===== config.mk =====
export PLATFORM = asap7
export DESIGN_NAME = cache_refill_buffer
export DESIGN_NICKNAME = d
export VERILOG_FILES = /design/src/rtl/cache_refill_buffer.sv
export SDC_FILE = /design/constraint.sdc
export NUM_CORES = 1
export LEC_CHECK = 0
export CORE_UTILIZATION = 30
export CORNER = BC
export DETAILED_ROUTE_END_ITERATION = 16
export DONT_BUFFER_PORTS = 1
export GPL_TIMING_DRIVEN = 1
export SLEW_MARGIN = 20
export SYNTH_ARGS = -nofsm -noshare
export SYNTH_HDL_FRONTEND = slang
export SYNTH_SLANG_ARGS = --single-unit

===== constraint.sdc =====
# times in ps, capacitances in fF
create_clock -name clk -period 605 [get_ports clk]
set_clock_uncertainty 5 [all_clocks]
set_input_delay 181.5 -clock clk [delete_from_list [all_inputs] [get_ports clk]]
set_output_delay 181.5 -clock clk [all_outputs]
set_load 0.5 [all_outputs]

===== src/rtl/cache_refill_buffer.sv =====
// rtl/cache_refill_buffer.sv - line-fill buffer: one block read request, beat collection, one-shot array write
// The missed word is forwarded to the CPU the cycle after its beat is accepted.
module cache_refill_buffer #(
  parameter int WORD_W  = 32,
  parameter int WORDS   = 16,
  parameter int INDEX_W = 7,
  parameter int WAY_W   = 2,
  parameter int ADDR_W  = 32
) (
  input  logic                    clk,
  input  logic                    rst_n,
  input  logic                    fill_start,
  input  logic [ADDR_W-1:0]       fill_addr,
  input  logic [WAY_W-1:0]        fill_way,
  output logic                    fill_busy,
  output logic                    fill_done,
  output logic                    fill_error,
  output logic                    mem_req_valid,
  input  logic                    mem_req_ready,
  output logic [ADDR_W-1:0]       mem_req_addr,
  input  logic                    mem_rdata_valid,
  input  logic [WORD_W-1:0]       mem_rdata,
  input  logic                    mem_rdata_last,
  output logic                    mem_rdata_ready,
  output logic                    cpu_word_valid,
  output logic [WORD_W-1:0]       cpu_word_data,
  output logic                    arr_write_en_block,
  output logic [INDEX_W-1:0]      arr_index,
  output logic [WAY_W-1:0]        arr_way_select,
  output logic [WORDS*WORD_W-1:0] arr_block_data
);

  localparam int CNT_W  = $clog2(WORDS);
  localparam int BYTE_W = $clog2(WORD_W / 8);
  localparam int OFF_W  = CNT_W + BYTE_W;

  typedef enum logic [2:0] {
    S_IDLE,
    S_REQ,
    S_FILL,
    S_WRITE,
    S_ERR
  } state_t;

  state_t                  r_state;
  logic [CNT_W-1:0]        r_cnt;
  logic [CNT_W-1:0]        r_word;
  logic                    r_busy;
  logic                    r_done;
  logic                    r_error;
  logic                    r_req_valid;
  logic [ADDR_W-1:0]       r_req_addr;
  logic                    r_rdata_ready;
  logic                    r_cpu_valid;
  logic [WORD_W-1:0]       r_cpu_data;
  logic                    r_wr_en;
  logic [INDEX_W-1:0]      r_index;
  logic [WAY_W-1:0]        r_way;
  logic [WORDS*WORD_W-1:0] r_line;

  logic w_beat;
  logic w_at_end;
  logic w_crit;
  logic w_unused_byte;

  assign w_beat        = (r_state == S_FILL) && mem_rdata_valid && r_rdata_ready;
  assign w_at_end      = (r_cnt == CNT_W'(WORDS - 1));
  assign w_crit        = w_beat && (r_cnt == r_word);
  // Byte offset within a word carries no meaning for a block fill.
  assign w_unused_byte = ^fill_addr[BYTE_W-1:0];

  always_ff @(posedge clk or negedge rst_n) begin
    if (!rst_n) begin
      r_state       <= S_IDLE;
      r_cnt         <= '0;
      r_word        <= '0;
      r_busy        <= 1'b0;
      r_done        <= 1'b0;
      r_error       <= 1'b0;
      r_req_valid   <= 1'b0;
      r_req_addr    <= '0;
      r_rdata_ready <= 1'b0;
      r_cpu_valid   <= 1'b0;
      r_cpu_data    <= '0;
      r_wr_en       <= 1'b0;
      r_index       <= '0;
      r_way         <= '0;
      r_line        <= '0;
    end else begin
      r_done      <= 1'b0;
      r_error     <= 1'b0;
      r_wr_en     <= 1'b0;
      r_cpu_valid <= 1'b0;

      if (w_crit) begin
        r_cpu_valid <= 1'b1;
        r_cpu_data  <= mem_rdata;
      end

      if (w_beat) begin
        r_line[r_cnt*WORD_W +: WORD_W] <= mem_rdata;
        r_cnt                          <= r_cnt + 1'b1;
      end

      case (r_state)
        S_IDLE: begin
          if (fill_start) begin
            r_req_addr  <= {fill_addr[ADDR_W-1:OFF_W], {OFF_W{1'b0}}};
            r_index     <= fill_addr[OFF_W +: INDEX_W];
            r_way       <= fill_way;
            r_word      <= fill_addr[BYTE_W +: CNT_W];
            r_cnt       <= '0;
            r_req_valid <= 1'b1;
            r_busy      <= 1'b1;
            r_state     <= S_REQ;
          end
        end
        S_REQ: begin
          if (mem_req_ready) begin
            r_req_valid   <= 1'b0;
            r_rdata_ready <= 1'b1;
            r_state       <= S_FILL;
          end
        end
        S_FILL: begin
          // A last flag off the final beat, or a final beat without one, aborts the fill.
          if (w_beat && (mem_rdata_last || w_at_end)) begin
            r_rdata_ready <= 1'b0;
            if (mem_rdata_last && w_at_end) begin
              r_wr_en <= 1'b1;
              r_done  <= 1'b1;
              r_state <= S_WRITE;
            end else begin
              r_error <= 1'b1;
              r_state <= S_ERR;
            end
          end
        end
        S_WRITE, S_ERR: begin
          r_busy  <= 1'b0;
          r_state <= S_IDLE;
        end
        default: begin
          r_busy        <= 1'b0;
          r_req_valid   <= 1'b0;
          r_rdata_ready <= 1'b0;
          r_state       <= S_IDLE;
        end
      endcase
    end
  end

  assign fill_busy          = r_busy;
  assign fill_done          = r_done;
  assign fill_error         = r_error;
  assign mem_req_valid      = r_req_valid;
  assign mem_req_addr       = r_req_addr;
  assign mem_rdata_ready    = r_rdata_ready;
  assign cpu_word_valid     = r_cpu_valid;
  assign cpu_word_data      = r_cpu_data;
  assign arr_write_en_block = r_wr_en;
  assign arr_index          = r_index;
  assign arr_way_select     = r_way;
  assign arr_block_data     = r_line;

endmodule


==> metrics.md, run 1 <==
| Metric | Value |
|---|---|
| Yosys top cell area share | `56.6%` |
| Switching power | `approximately 1200 uW` |
| Area contributors post-synth | `DFFASRHQNx1 57%, AO21x1 8.7%, INVx1 6.8%` |
| Root buf cell | `BUFx8` |
| # rows | `about 130` |
| Skew-Pair Late Insertion Delay | `75 ps` |
| Clock Sinks | `between 500 and 600` |
| Cell Area, Synth | `between 300 and 400 sq um` |
| Worst slew margin | `-59.3%` |
| Largest net degree at the start of global routing | `160` |
| DRT antenna net count | `0` |
| Layout cell share with drive strength beyond 1 | `between 8 and 9%` |
| Starting Density | `between 30 and 40%` |
| Vias | `29300` |
| Sw Ratio | `36.4%` |
| Clock slew at reported path FFs | `between 10 and 15 ps` |
| Reg2reg start | `r_cnt[0]$_DFF_PN0_` |
| Reg-to-reg slack, setup | `approximately 170 ps` |
| Die ar. | `roughly 1500 sq um` |
| Number of global-route vias before repair | `~23000` |
| Max Freq | `approximately 2100 MHz` |
| Worst vdd ir | `2.68 mV` |
| Count of final hold-check violations | `0` |
| Sequential share of power | `between 40% and 50%` |
| Req. time, crit path | `701 ps` |
| Worst path bufs/invs | `1` |
| Setup crit start kind | `input port` |
| Final Cycle Share | `between 70 and 80%` |
| Worst-margin pin slew | `510 ps` |
| Die H | `roughly 38 um` |
| Cell Pwr Density | `roughly 7500 nW/um^2` |
| Clock share of power | `approximately 36%` |
| Crit. End Element | `async pin` |
| Synth warnings | `1` |
| Hold depth | `1` |
| Sum Neg Setup Slack | `0 ps` |
| R2R Path End | `arr_block_data[375]$_DFFE_PN0P_` |
| Final Max Slew Viols | `340` |
| Setup WS pre-CTS | `173 ps` |
| Worst setup margin | `between 100 and 150 ps` |
| Drt wl/cell | `roughly 4 um` |
| Crit-path leading delay family | `buffers and inverters` |
| DRC | `0` |
| Layout area overhead | `8.24%` |
| Cell accounting for the most synthesized area | `DFFASRHQNx1` |
| P_int | `slightly above 2000 uW` |
| I/O Buffers | `0` |
| GP Congestion | `slightly below 0.6` |
| Setup Buffers After CTS | `0` |
| Drt first-iter violations | `around 950` |
| Avg Cell Area, Syn | `between 0.1 and 0.15 sq um` |
| Reg2Reg Depth | `6` |
| RSZ-0062 raised after global routing | `false` |
| Flops & latches, synth | `589` |
| Power share of the combinational group | `about a quarter` |
| Synth cell types | `33` |
| Gr usage total | `10.9%` |
| # Max-Cap Violations | `0` |
| Die Width | `between 30 and 40 um` |
| Nets | `roughly 3200` |
| Via density | `8.44` |
| CTS resizes | `0` |
| Routed wire length | `13900 um` |
| WP data arrival | `around 570 ps` |
| Tmin final | `between 400 and 500 ps` |
| Clock buffer depth | `3` |
| GRT Residual Overflow | `0` |
| Leak Pwr | `0.197 uW` |
| Hold crit path type | `reg -> reg` |
| Failing checks | `max-slew violations` |
| CP Cell Sequence | `BUFx24` |
| Placed wire-length estimate | `just over 9000 um` |
| CP Max Fanout | `approximately 160` |
| Critical path's slowest cell | `BUFx24` |
| N_diodes | `0` |
| Min-Delay Startpoint | `arr_block_data[510]$_DFFE_PN0P_` |
| First-pass GRT wire length | `18500 um` |
| Io pins | `~660` |
| Hold EP | `arr_block_data[510]$_DFFE_PN0P_` |
| Layout fillers | `6073` |
| H-tree depth | `2` |
| Max incr delay on CP | `approximately 67 ps` |
| CTS Buf Count | `34` |
| # setup viols final | `0` |
| DRT Pass-1 Iters | `4` |
| CTS tree | `done` |
| Outcome | `finished, violations left` |
| Hold buffers post-CTS | `0` |
| Register area share after synthesis | `56.6%` |
| CORE AREA | `roughly 1300 sq um` |
| Synthesized instance count | `2722` |
| Setup CP Type | `in -> async` |
[synthesized netlist by cell type (all sizes together)]
cell type and count:
AND2 12, AND3 184, AND4 152, AND5 148
AO21 421, AO22 1, AO33 1, AOI21 96
AOI221 2, BUF 281, DFFASRHQN 589, INV 618
NAND2 14, NOR2 7, OA21 72, OA211 4
OAI21 1, OAI22 32, OR2 24, OR3 39
OR4 10, OR5 4, TIEHI 1, TIELO 1
XNOR2 8
[per-layer routing]
layer | track usage, % | vias up | wire length (um)
M1 | - | 9135 | -
M2 | 25.8 | 16700 | 4990
M3 | 20.2 | 2954 | 6220
M4 | 5.63 | 468 | 2230
M5 | 2.16 | 16 | 487
M6 | 0 | 0 | 7
M7 | 0 | - | 0
[state kept, by name, summed over array words and instances (netlist names)]
name / count
arr_block_data: 512
arr_index: 6
arr_way_select: 2
arr_write_en_block: 1
cpu_word_data: 32
cpu_word_valid: 1
fill_busy: 1
fill_error: 1
mem_rdata_ready: 1
mem_req_addr: 20
mem_req_valid: 1
r_cnt: 4
r_state: 3
r_word: 4
[through the flow]
step	area, sq um	total power (uW)	hold slack (ps)	utilization, %	instances
after floorplan	421	1980	32.3	-	3315
after global placement	413	2060	33.6	31.5	3403
after detailed placement	413	2070	33.9	31.5	3403
after CTS	427	3200	34.1	32.5	3463
after global routing	427	3290	34.9	32.6	3466
final	427	3210	34.0	32.6	3466
[cell families after synthesis]
group	share of synthesized area, %
DFF	56.6
xor gates and xnor gates	0.329
buffers and inverters	12.5
other	0.0222
AOI/OAI and AO/OA	15.6
and+or+nand+nor	15.0
[worst max path at each step]
| stage | start | endpoint | slack (ps) | depth (start not counted) |
|---|---|---|---|---|
| 5_1_grt | r_cnt[0]$_DFF_PN0_ | arr_block_data[375]$_DFFE_PN0P_ | 150 | 6 |
| 4_1_cts | r_cnt[1]$_DFF_PN0_ | arr_block_data[372]$_DFFE_PN0P_ | 190 | 6 |
| 3_5_place_dp | mem_rdata_valid | arr_block_data[10]$_DFFE_PN0P_ | 173 | 4 |
| 3_3_place_gp | mem_rdata_valid | arr_block_data[6]$_DFFE_PN0P_ | 173 | 4 |
| 2_1_floorplan | mem_rdata_valid | arr_block_data[359]$_DFFE_PN0P_ | 273 | 6 |
| 6_report | rst_n | cpu_word_data[1]$_DFFE_PN0P_ | 135 | 1 |
[power groups by stage]
stage	clock, uW	sequential (uW)	combinational, uW
6_report	1150	1290	757
4_1_cts	1160	1290	753
3_3_place_gp	0	1310	750
2_1_floorplan	0	1290	687
3_5_place_dp	0	1320	753
5_1_grt	1200	1300	791
[area by class of cell]
type	instances	area, sq um	area share [%]
tie cells	595	26.0	6.09
clock inverters	10	1.14	0.266
inverters	618	27.0	6.33
well taps	336	9.80	2.29
flip-flops and latches	589	223	52.2
multi-input cells	1232	122	28.6
clock buffers	50	12.9	3.02
repair buffers	36	4.90	1.15
[placed cells by master (no fill, tap or decap), types with 7 or more instances in the layout]
cell | Yosys | routed
AND2x2 | 12 | 12
AND3x1 | 184 | 183
AND4x1 | 152 | 150
AND5x1 | 147 | 147
AO21x1 | 391 | 391
AO21x2 | 30 | 30
AOI21x1 | 96 | 96
BUFx16f | 0 | 33
BUFx3 | 16 | 26
BUFx8 | 0 | 10
DFFASRHQNx1 | 589 | 589
INVx1 | 618 | 617
NAND2x1 | 13 | 13
OA21x2 | 72 | 72
OAI22x1 | 32 | 32
OR2x2 | 24 | 24
OR3x1 | 39 | 39
OR4x2 | 7 | 7
TIEHIx1 | 1 | 589
XNOR2x2 | 7 | 7
No activity file was read; power rests on OpenSTA's default activity.
==> inputs of run 2 (changes only) <==
ABC_AREA = 1   (was not set)
clock period = 490 ps   (was 605 ps; I/O delays follow)
==> run 2 against run 1 <==
Against the previous run:
- the flow now finishes without violations
- cell count grew 9.8%
- combinational power up 9.4%
- synthesized cell count up 8.5%
- sequential share of layout area is 3.9 points lower
- sequential power increased by 30%
- die area up 5.5%
- non-clock buffer count increased by 30
- global-route usage is 0.86 points lower
- cell area is 8.1% higher
- critical path depth increased by 6
- clock power increased by 28%
- routed wire length is 4.2% lower
==> metrics.md, run 2 <==
| Metric | Value |
|---|---|
| Tmin final | `about 360 ps` |
| GP Congestion | `0.584 (-0.66%)` |
| N_diodes | `0 (unchanged)` |
| Reg-to-reg slack, setup | `130 ps (-37 ps)` |
| Worst vdd ir | `3.28 mV (+22%)` |
| CTS Buf Count | `35 (+2.9%)` |
| DRT antenna net count | `0 (unchanged)` |
| Final core utilization | `33.5% (+0.92 points)` |
| Max reg flops | `512 (unchanged)` |
| CP Cell Sequence | `BUFx3 -> AND2x2 -> NAND2x2 -> NAND2x2 -> NOR2x2 -> AND2x2 -> OAI21x1` |
| RSZ-0062 raised after global routing | `false` |
| H-tree depth | `2 (unchanged)` |
| CTS tree | `done` |
| I/O Buffers | `0 (unchanged)` |
| Vias | `28000 (-4.5%)` |
| Synth cell types | `29 (-12%)` |
| WP data arrival | `408 ps (-157 ps)` |
| WP depth | `7 (+6)` |
| Hold buffers post-CTS | `0 (unchanged)` |
| Overall Power | `3980 uW (+24%)` |
| CP Max Fanout | `31 (-81%)` |
| Gr usage total | `10.0% (-0.86 points)` |
| Clock buffer depth | `3 (unchanged)` |
| Layout area overhead | `10.5%` |
| Flops & latches, synth | `589 (unchanged)` |
| Clock Sinks | `589 (unchanged)` |
| Post-synth ARST share | `100% (unchanged)` |
| Synth cell count leaders | `692 x INVx1, 589 x DFFASRHQNx1, 567 x NAND2x1, 356 x OAI21x1, 180 x BUFx2` |
| Worst setup margin | `130 ps (-5.33 ps)` |
| Hold crit path type | `reg -> reg` |
| Reg2reg start | `r_cnt[2]$_DFF_PN0_` |
| Routed wire length | `13300 um (-4.2%)` |
| Number of global-route vias before repair | `23400 (+1.1%)` |
| Yosys top cell area share | `53.4% (-3.1 points)` |
| Worst path bufs/invs | `1 (unchanged)` |
| CP Capture Point | `arr_block_data[155]$_DFFE_PN0P_` |
| Die ar. | `1550 sq um (+5.5%)` |
| Cell accounting for the most synthesized area | `DFFASRHQNx1` |
| Layout fillers | `6502 (+7.1%)` |
| Layout cell share with drive strength beyond 1 | `5.57% (-2.7 points)` |
| Die H | `39.3 um (+2.7%)` |
| Sum Neg Setup Slack | `0 ps (unchanged)` |
| Final Max Slew Viols | `0 (-100%)` |
| Avg Cell Area, Syn | `0.141 sq um (-2.5%)` |
| Starting Density | `30.3% (+0.20 points)` |
| # rows | `137 (+2.2%)` |
| Setup Buffers After CTS | `0 (unchanged)` |
| Register area share after synthesis | `53.4% (-3.1 points)` |
| Crit. End Element | `flop` |
| CTS resizes | `0 (unchanged)` |
| CORE AREA | `1380 sq um (+5.1%)` |
| R2R Path End | `arr_block_data[155]$_DFFE_PN0P_` |
| Setup WS pre-CTS | `83.3 ps (-89.3 ps)` |
| Critical path origin | `r_cnt[2]$_DFF_PN0_` |
| Worst-margin pin slew | `310 ps (-199 ps)` |
| Top-count cell post-synth | `INVx1` |
| Req. time, crit path | `538 ps (-162 ps)` |
| Nets | `3511 (+10%)` |
| Most common cell after layout, fill and taps aside | `INVx1` |
| Critical path's slowest cell | `AND2x2` |
| Reg2Reg Depth | `7 (+1)` |
| DRC | `0 (unchanged)` |
| Max incr delay on CP | `66 ps (about the same)` |
| Skew-Pair Late Insertion Delay | `75 ps (about the same)` |
| First-pass GRT wire length | `17900 um (-3.5%)` |
| Io pins | `664 (unchanged)` |
| Max Freq | `~2800 MHz` |
| GRT Residual Overflow | `0 (unchanged)` |
| Synthesized instance count | `2954 (+8.5%)` |
| Drt wl/cell | `3.50 um (-13%)` |
| Leak Pwr | `0.244 uW (+24%)` |
| Count of final hold-check violations | `0 (unchanged)` |
| Setup CP Type | `reg -> reg` |
| Largest net degree at the start of global routing | `218 (+36%)` |
| Via density | `7.34 (-13%)` |
| Synth warnings | `1 (unchanged)` |
| Root buf cell | `BUFx8` |
| Cell Area, Synth | `418 sq um (+5.8%)` |
| Crit-path leading delay family | `simple AND/OR/NAND/NOR gates` |
| Outcome | `finished, final reports clean` |
| # setup viols final | `0 (unchanged)` |
| Placed insts | `3743 (+10%)` |
| Commonest non-fill, non-tap cells in the layout | `691 x INVx1, 589 x DFFASRHQNx1, 589 x TIEHIx1` |
| Final Cycle Share | `between 70% and 80%` |
| Placed wire-length estimate | `9730 um (+6.6%)` |
| Die Width | `39.3 um (+2.7%)` |
| Setup crit start kind | `flop` |
| DRT Pass-1 Iters | `5 (+1)` |
| # Max-Cap Violations | `0 (unchanged)` |
| Drt first-iter violations | `669 (-29%)` |
| Worst slew margin | `2.99% (+62 points)` |
| Fin cells | `3807 (+9.8%)` |
| Area contributors post-synth | `DFFASRHQNx1 53%, NAND2x1 12%, OAI21x1 9.9%` |
| Cell Pwr Density | `8620 nW/um^2 (+15%)` |
| Clock slew at reported path FFs | `14 ps (about the same)` |
| Main synth FF type | `DFFASRHQNx1` |
==> run 2: cell count changes in the layout (fill, tap and decap cells not counted), moves of 86 or more <==
cell     change
AO21x1     -323
AND5x1     -116
NOR2x1     +101
NAND2x1    +551
AND3x1      -86
OAI21x1    +355
AND4x1     -150
==> run 2: kinds of logic (layout without fill, tap and decap cells) <==
logic type | Yosys count | in the layout | synth area share (%)
AO/OA/AOI/OAI | 522 | 522 | 14.6
AND/OR/NAND/NOR | 932 | 932 | 20.7
other | 2 | 595 | 0.0209
XOR/XNOR | 4 | 4 | 0.154
flip-flops | 589 | 589 | 53.4
buffers and inverters | 905 | 822 | 11.1
==> run 2: layout make-up <==
class                           instances  area, sq um  share of cell area [%]
Tie cell                              595         26.0                    5.63
Inverter                              694         30.4                    6.58
Clock inverter                         10         1.85                   0.401
Clock buffer                           52         13.4                    2.91
Timing Repair Buffer                   66         8.05                    1.74
Multi-Input combinational cell       1458          149                    32.2
Tap cell                              343         10.0                    2.17
Sequential cell                       589          223                    48.3
==> run 2: per-stage QoR <==
step | hold slack, ps | cell area, sq um
floorplan | 31.2 | 444
global placement | 32.3 | 446
detailed placement | 32.5 | 446
CTS | 32.7 | 461
global route | 33.3 | 462
finish | 32.4 | 462
==> run 2: routing by layer <==
metal	part of all wire, %	GRT usage, %	wire length (um)
M2	35	22.5	4730
M3	47	19.9	6300
M4	12	4.17	1660
M5	4.9	2.70	654
M6	0	0	0
M7	0	0	0
==> run 2: where the power goes <==
group	leakage (uW)	internal, uW	total, uW	switching (uW)
combinational	0.161	249	828	578
sequential	0.0692	1610	1680	73.8
clock	0.0141	778	1470	694
total	0.244	2630	3980	1350
==> run 2: how the worst min path moves through the flow <==
stage | start | end | slack (ps) | cells past startpoint
3_3_place_gp | arr_block_data[89]$_DFFE_PN0P_ | arr_block_data[89]$_DFFE_PN0P_ | 32 | 1
4_1_cts | arr_block_data[321]$_DFFE_PN0P_ | arr_block_data[321]$_DFFE_PN0P_ | 33 | 1
5_1_grt | arr_block_data[78]$_DFFE_PN0P_ | arr_block_data[78]$_DFFE_PN0P_ | 33 | 1
3_5_place_dp | arr_block_data[90]$_DFFE_PN0P_ | arr_block_data[90]$_DFFE_PN0P_ | 33 | 1
6_report | arr_block_data[337]$_DFFE_PN0P_ | arr_block_data[337]$_DFFE_PN0P_ | 32 | 1
2_1_floorplan | arr_block_data[289]$_DFFE_PN0P_ | arr_block_data[289]$_DFFE_PN0P_ | 31 | 1
==> inputs of run 3 (changes only) <==
ABC_AREA = 0   (was 1)
clock period = 370 ps   (was 490 ps; I/O delays follow)
==> run 3 against run 2 <==
Against the previous run:
- total power up 34%
- routed wire length up 4.2%
- hold slack worse by 20 ps
- clock power up 33%
- combinational power up 57%
- largest cell class unchanged
- via count up 4.2%
- core utilization down 0.42 points
- sequential power up 25%
- sequential share of layout area up 3.1 points
==> metrics.md, run 3 (synthesis gave the netlist of run 1 again) <==
| Metric | Value |
|---|---|
| DRT antenna net count | `0 (unchanged)` |
| RSZ-0062 raised after global routing | `false` |
| Setup Buffers After CTS | `0 (unchanged)` |
| Critical path's slowest cell | `BUFx24` |
| Worst vdd ir | `5.58 mV (+70%)` |
| Die ar. | `1470 sq um (-5.2%)` |
| Min Hold Slack | `12.5 ps (-20.0 ps)` |
| Drt wl/cell | `3.96 um (+13%)` |
| Switching power | `1950 uW (+45%)` |
| Starting Density | `30.1% (-0.20 points)` |
| Crit-path leading delay family | `buffers and inverters` |
| CTS resizes | `0 (unchanged)` |
| Skew-Pair Late Insertion Delay | `76 ps (about the same)` |
| Hold buffers post-CTS | `0 (unchanged)` |
| N_diodes | `0 (unchanged)` |
| Max incr delay on CP | `55 ps (-11 ps)` |
| WP depth | `3 (-4)` |
| Sum Neg Setup Slack | `0 ps (unchanged)` |
| Placed wire-length estimate | `9350 um (-3.9%)` |
| CP Cell Sequence | `BUFx24 -> BUFx24 -> BUFx16f` |
| Commonest non-fill, non-tap cells in the layout | `617 x INVx1, 589 x DFFASRHQNx1, 589 x TIEHIx1` |
| M4 Use GR | `6.42% (+2.3 points)` |
| GP Congestion | `0.591 (+1.1%)` |
| Sequential share of power | `39.3% (-2.9 points)` |
| P_int | `3410 uW (+29%)` |
| CTS tree | `done` |
| Routed wire length | `13900 um (+4.2%)` |
| Layout area overhead | `9.89%` |
| # setup viols final | `0 (unchanged)` |
| Most common cell after layout, fill and taps aside | `INVx1` |
| Clock slew at reported path FFs | `15 ps (about the same)` |
| Reg2Reg Depth | `5 (-2)` |
| Io pins | `664 (unchanged)` |
| Layout cell share with drive strength beyond 1 | `9.61% (+4.0 points)` |
| Sw Ratio | `36.3% (+2.5 points)` |
| Tmin final | `between 300 and 400 ps` |
| Drt first-iter violations | `1079 (+61%)` |
| Hold crit path type | `in -> async` |
| # Max-Cap Violations | `0 (unchanged)` |
| Worst-margin pin slew | `308 ps (-2.78 ps)` |
| # rows | `134 (-2.2%)` |
| Final Cycle Share | `90.2%` |
| Vias | `29100 (+4.2%)` |
| Die H | `38.3 um (-2.7%)` |
| Cell Pwr Density | `12300 nW/um^2 (+43%)` |
| CP Max Fanout | `113 (+260%)` |
| Gr usage total | `10.9% (+0.92 points)` |
| Outcome | `finished, final reports clean` |
| Nets | `3221 (-8.3%)` |
| GRT M3 Usage | `20.6% (+0.67 points)` |
| Leak Pwr | `0.206 uW (-15%)` |
| Overall Power | `5350 uW (+34%)` |
| Layout fillers | `6100 (-6.2%)` |
| I/O Buffers | `0 (unchanged)` |
| Setup CP Type | `in -> async` |
| First-pass GRT wire length | `18700 um (+4.6%)` |
| Most used cell, CP | `BUFx24` |
| Count of final hold-check violations | `0 (unchanged)` |
| Largest net degree at the start of global routing | `160 (-27%)` |
| Worst slew margin | `3.86% (+0.87 points)` |
| Crit. End Element | `async pin` |
| Die Width | `38.3 um (-2.7%)` |
| Number of global-route vias before repair | `24000 (+2.6%)` |
| Clock buffer depth | `3 (unchanged)` |
| DRC | `0 (unchanged)` |
| Via density | `8.30 (+13%)` |
| Setup crit start kind | `input port` |
| Worst path bufs/invs | `3 (+2)` |
| WP data arrival | `421 ps (+13 ps)` |
| Clock share of power | `36.5% (-0.5 points)` |
| Grt peak-use layer | `M2` |
| Routing usage on M2 | `24.7% (+2.2 points)` |
| CORE AREA | `1310 sq um (-4.9%)` |
| Worst setup margin | `36.1 ps (-93.7 ps)` |
| Req. time, crit path | `457 ps (-81 ps)` |
| Root buf cell | `BUFx8` |
| DRT Pass-1 Iters | `4 (-1)` |
| Power share of the combinational group | `24.2% (+3.4 points)` |
| Max Freq | `around 3000 MHz` |
| Final Max Slew Viols | `0 (unchanged)` |
| Clock Sinks | `589 (unchanged)` |
| CTS Buf Count | `34 (-2.9%)` |
| Max reg flops | `512 (unchanged)` |
| H-tree depth | `2 (unchanged)` |
| Setup WS pre-CTS | `51.6 ps (-31.7 ps)` |
| GRT Residual Overflow | `0 (unchanged)` |
[run 3: cell count changes in the layout (fill, tap and decap cells not counted), moves of 43 or more]
| cell | change |
|---|---|
| AND4x1 | +150 |
| NAND2x1 | -551 |
| AO21x1 | +323 |
| AOI21x1 | +76 |
| OAI21x1 | -355 |
| OA21x2 | +66 |
| OR4x1 | -43 |
| AND5x1 | +116 |
| INVx1 | -74 |
| AND3x1 | +86 |
| NOR2x1 | -101 |
[run 3: cell type report]
type / instances / area [sq um] / area share [%]
flip-flops and latches: 589 / 223 / 51.5
multi-input cells: 1232 / 122 / 28.2
inverters: 618 / 27.0 / 6.23
tie cells: 595 / 26.0 / 6.00
clock buffers: 48 / 13.2 / 3.03
repair buffers: 79 / 10.3 / 2.37
well taps: 336 / 9.80 / 2.26
clock inverters: 14 / 2.03 / 0.467
[run 3: stage by stage]
step	instance area, sq um	std cells	util [%]
3_3_place_gp	417	3446	31.8
2_1_floorplan	421	3315	-
3_5_place_dp	417	3446	31.8
5_1_grt	434	3511	33.1
4_1_cts	433	3508	33.0
6_report	434	3511	33.1
[run 3: worst paths after layout]
path	startpoint	endpoint	slack, ps
hold reg to reg	arr_block_data[509]$_DFFE_PN0P_	arr_block_data[509]$_DFFE_PN0P_	34
hold / removal	rst_n	mem_req_addr[12]$_DFFE_PN0P_	12
min in group clk	fill_addr[4]	r_word[2]$_DFFE_PN0P_	30
setup reg to reg	r_cnt[3]$_DFF_PN0_	arr_block_data[427]$_DFFE_PN0P_	55
setup / recovery	rst_n	arr_block_data[13]$_DFFE_PN0P_	36
max in group clk	r_cnt[3]$_DFF_PN0_	arr_block_data[427]$_DFFE_PN0P_	55
[run 3: power groups by stage]
stage / Clock (uW) / Sequential, uW / Combinational [uW]
2_1_floorplan: 0 / 2110 / 1120
3_3_place_gp: 0 / 2140 / 1270
3_5_place_dp: 0 / 2140 / 1280
4_1_cts: 1960 / 2100 / 1280
5_1_grt: 2030 / 2110 / 1360
6_report: 1950 / 2100 / 1300
[run 3: worst register-to-register path: stages, from the launching register on]
cell	delay, ps
DFFASRHQNx1	84
INVx1	51
AND5x2	48
BUFx6f	35
AND4x1	60
AO21x1	13
[run 3: metal layers]
| layer | share of wire [%] | vias to the layer above | routed length, um |
|---|---|---|---|
| M1 | - | 9223 | - |
| M5 | 3.9 | 6 | 540 |
| M3 | 45 | 2769 | 6270 |
| M6 | 0.0072 | 0 | 1 |
| M2 | 34 | 16700 | 4780 |
| M4 | 17 | 455 | 2310 |
| M7 | 0 | - | 0 |
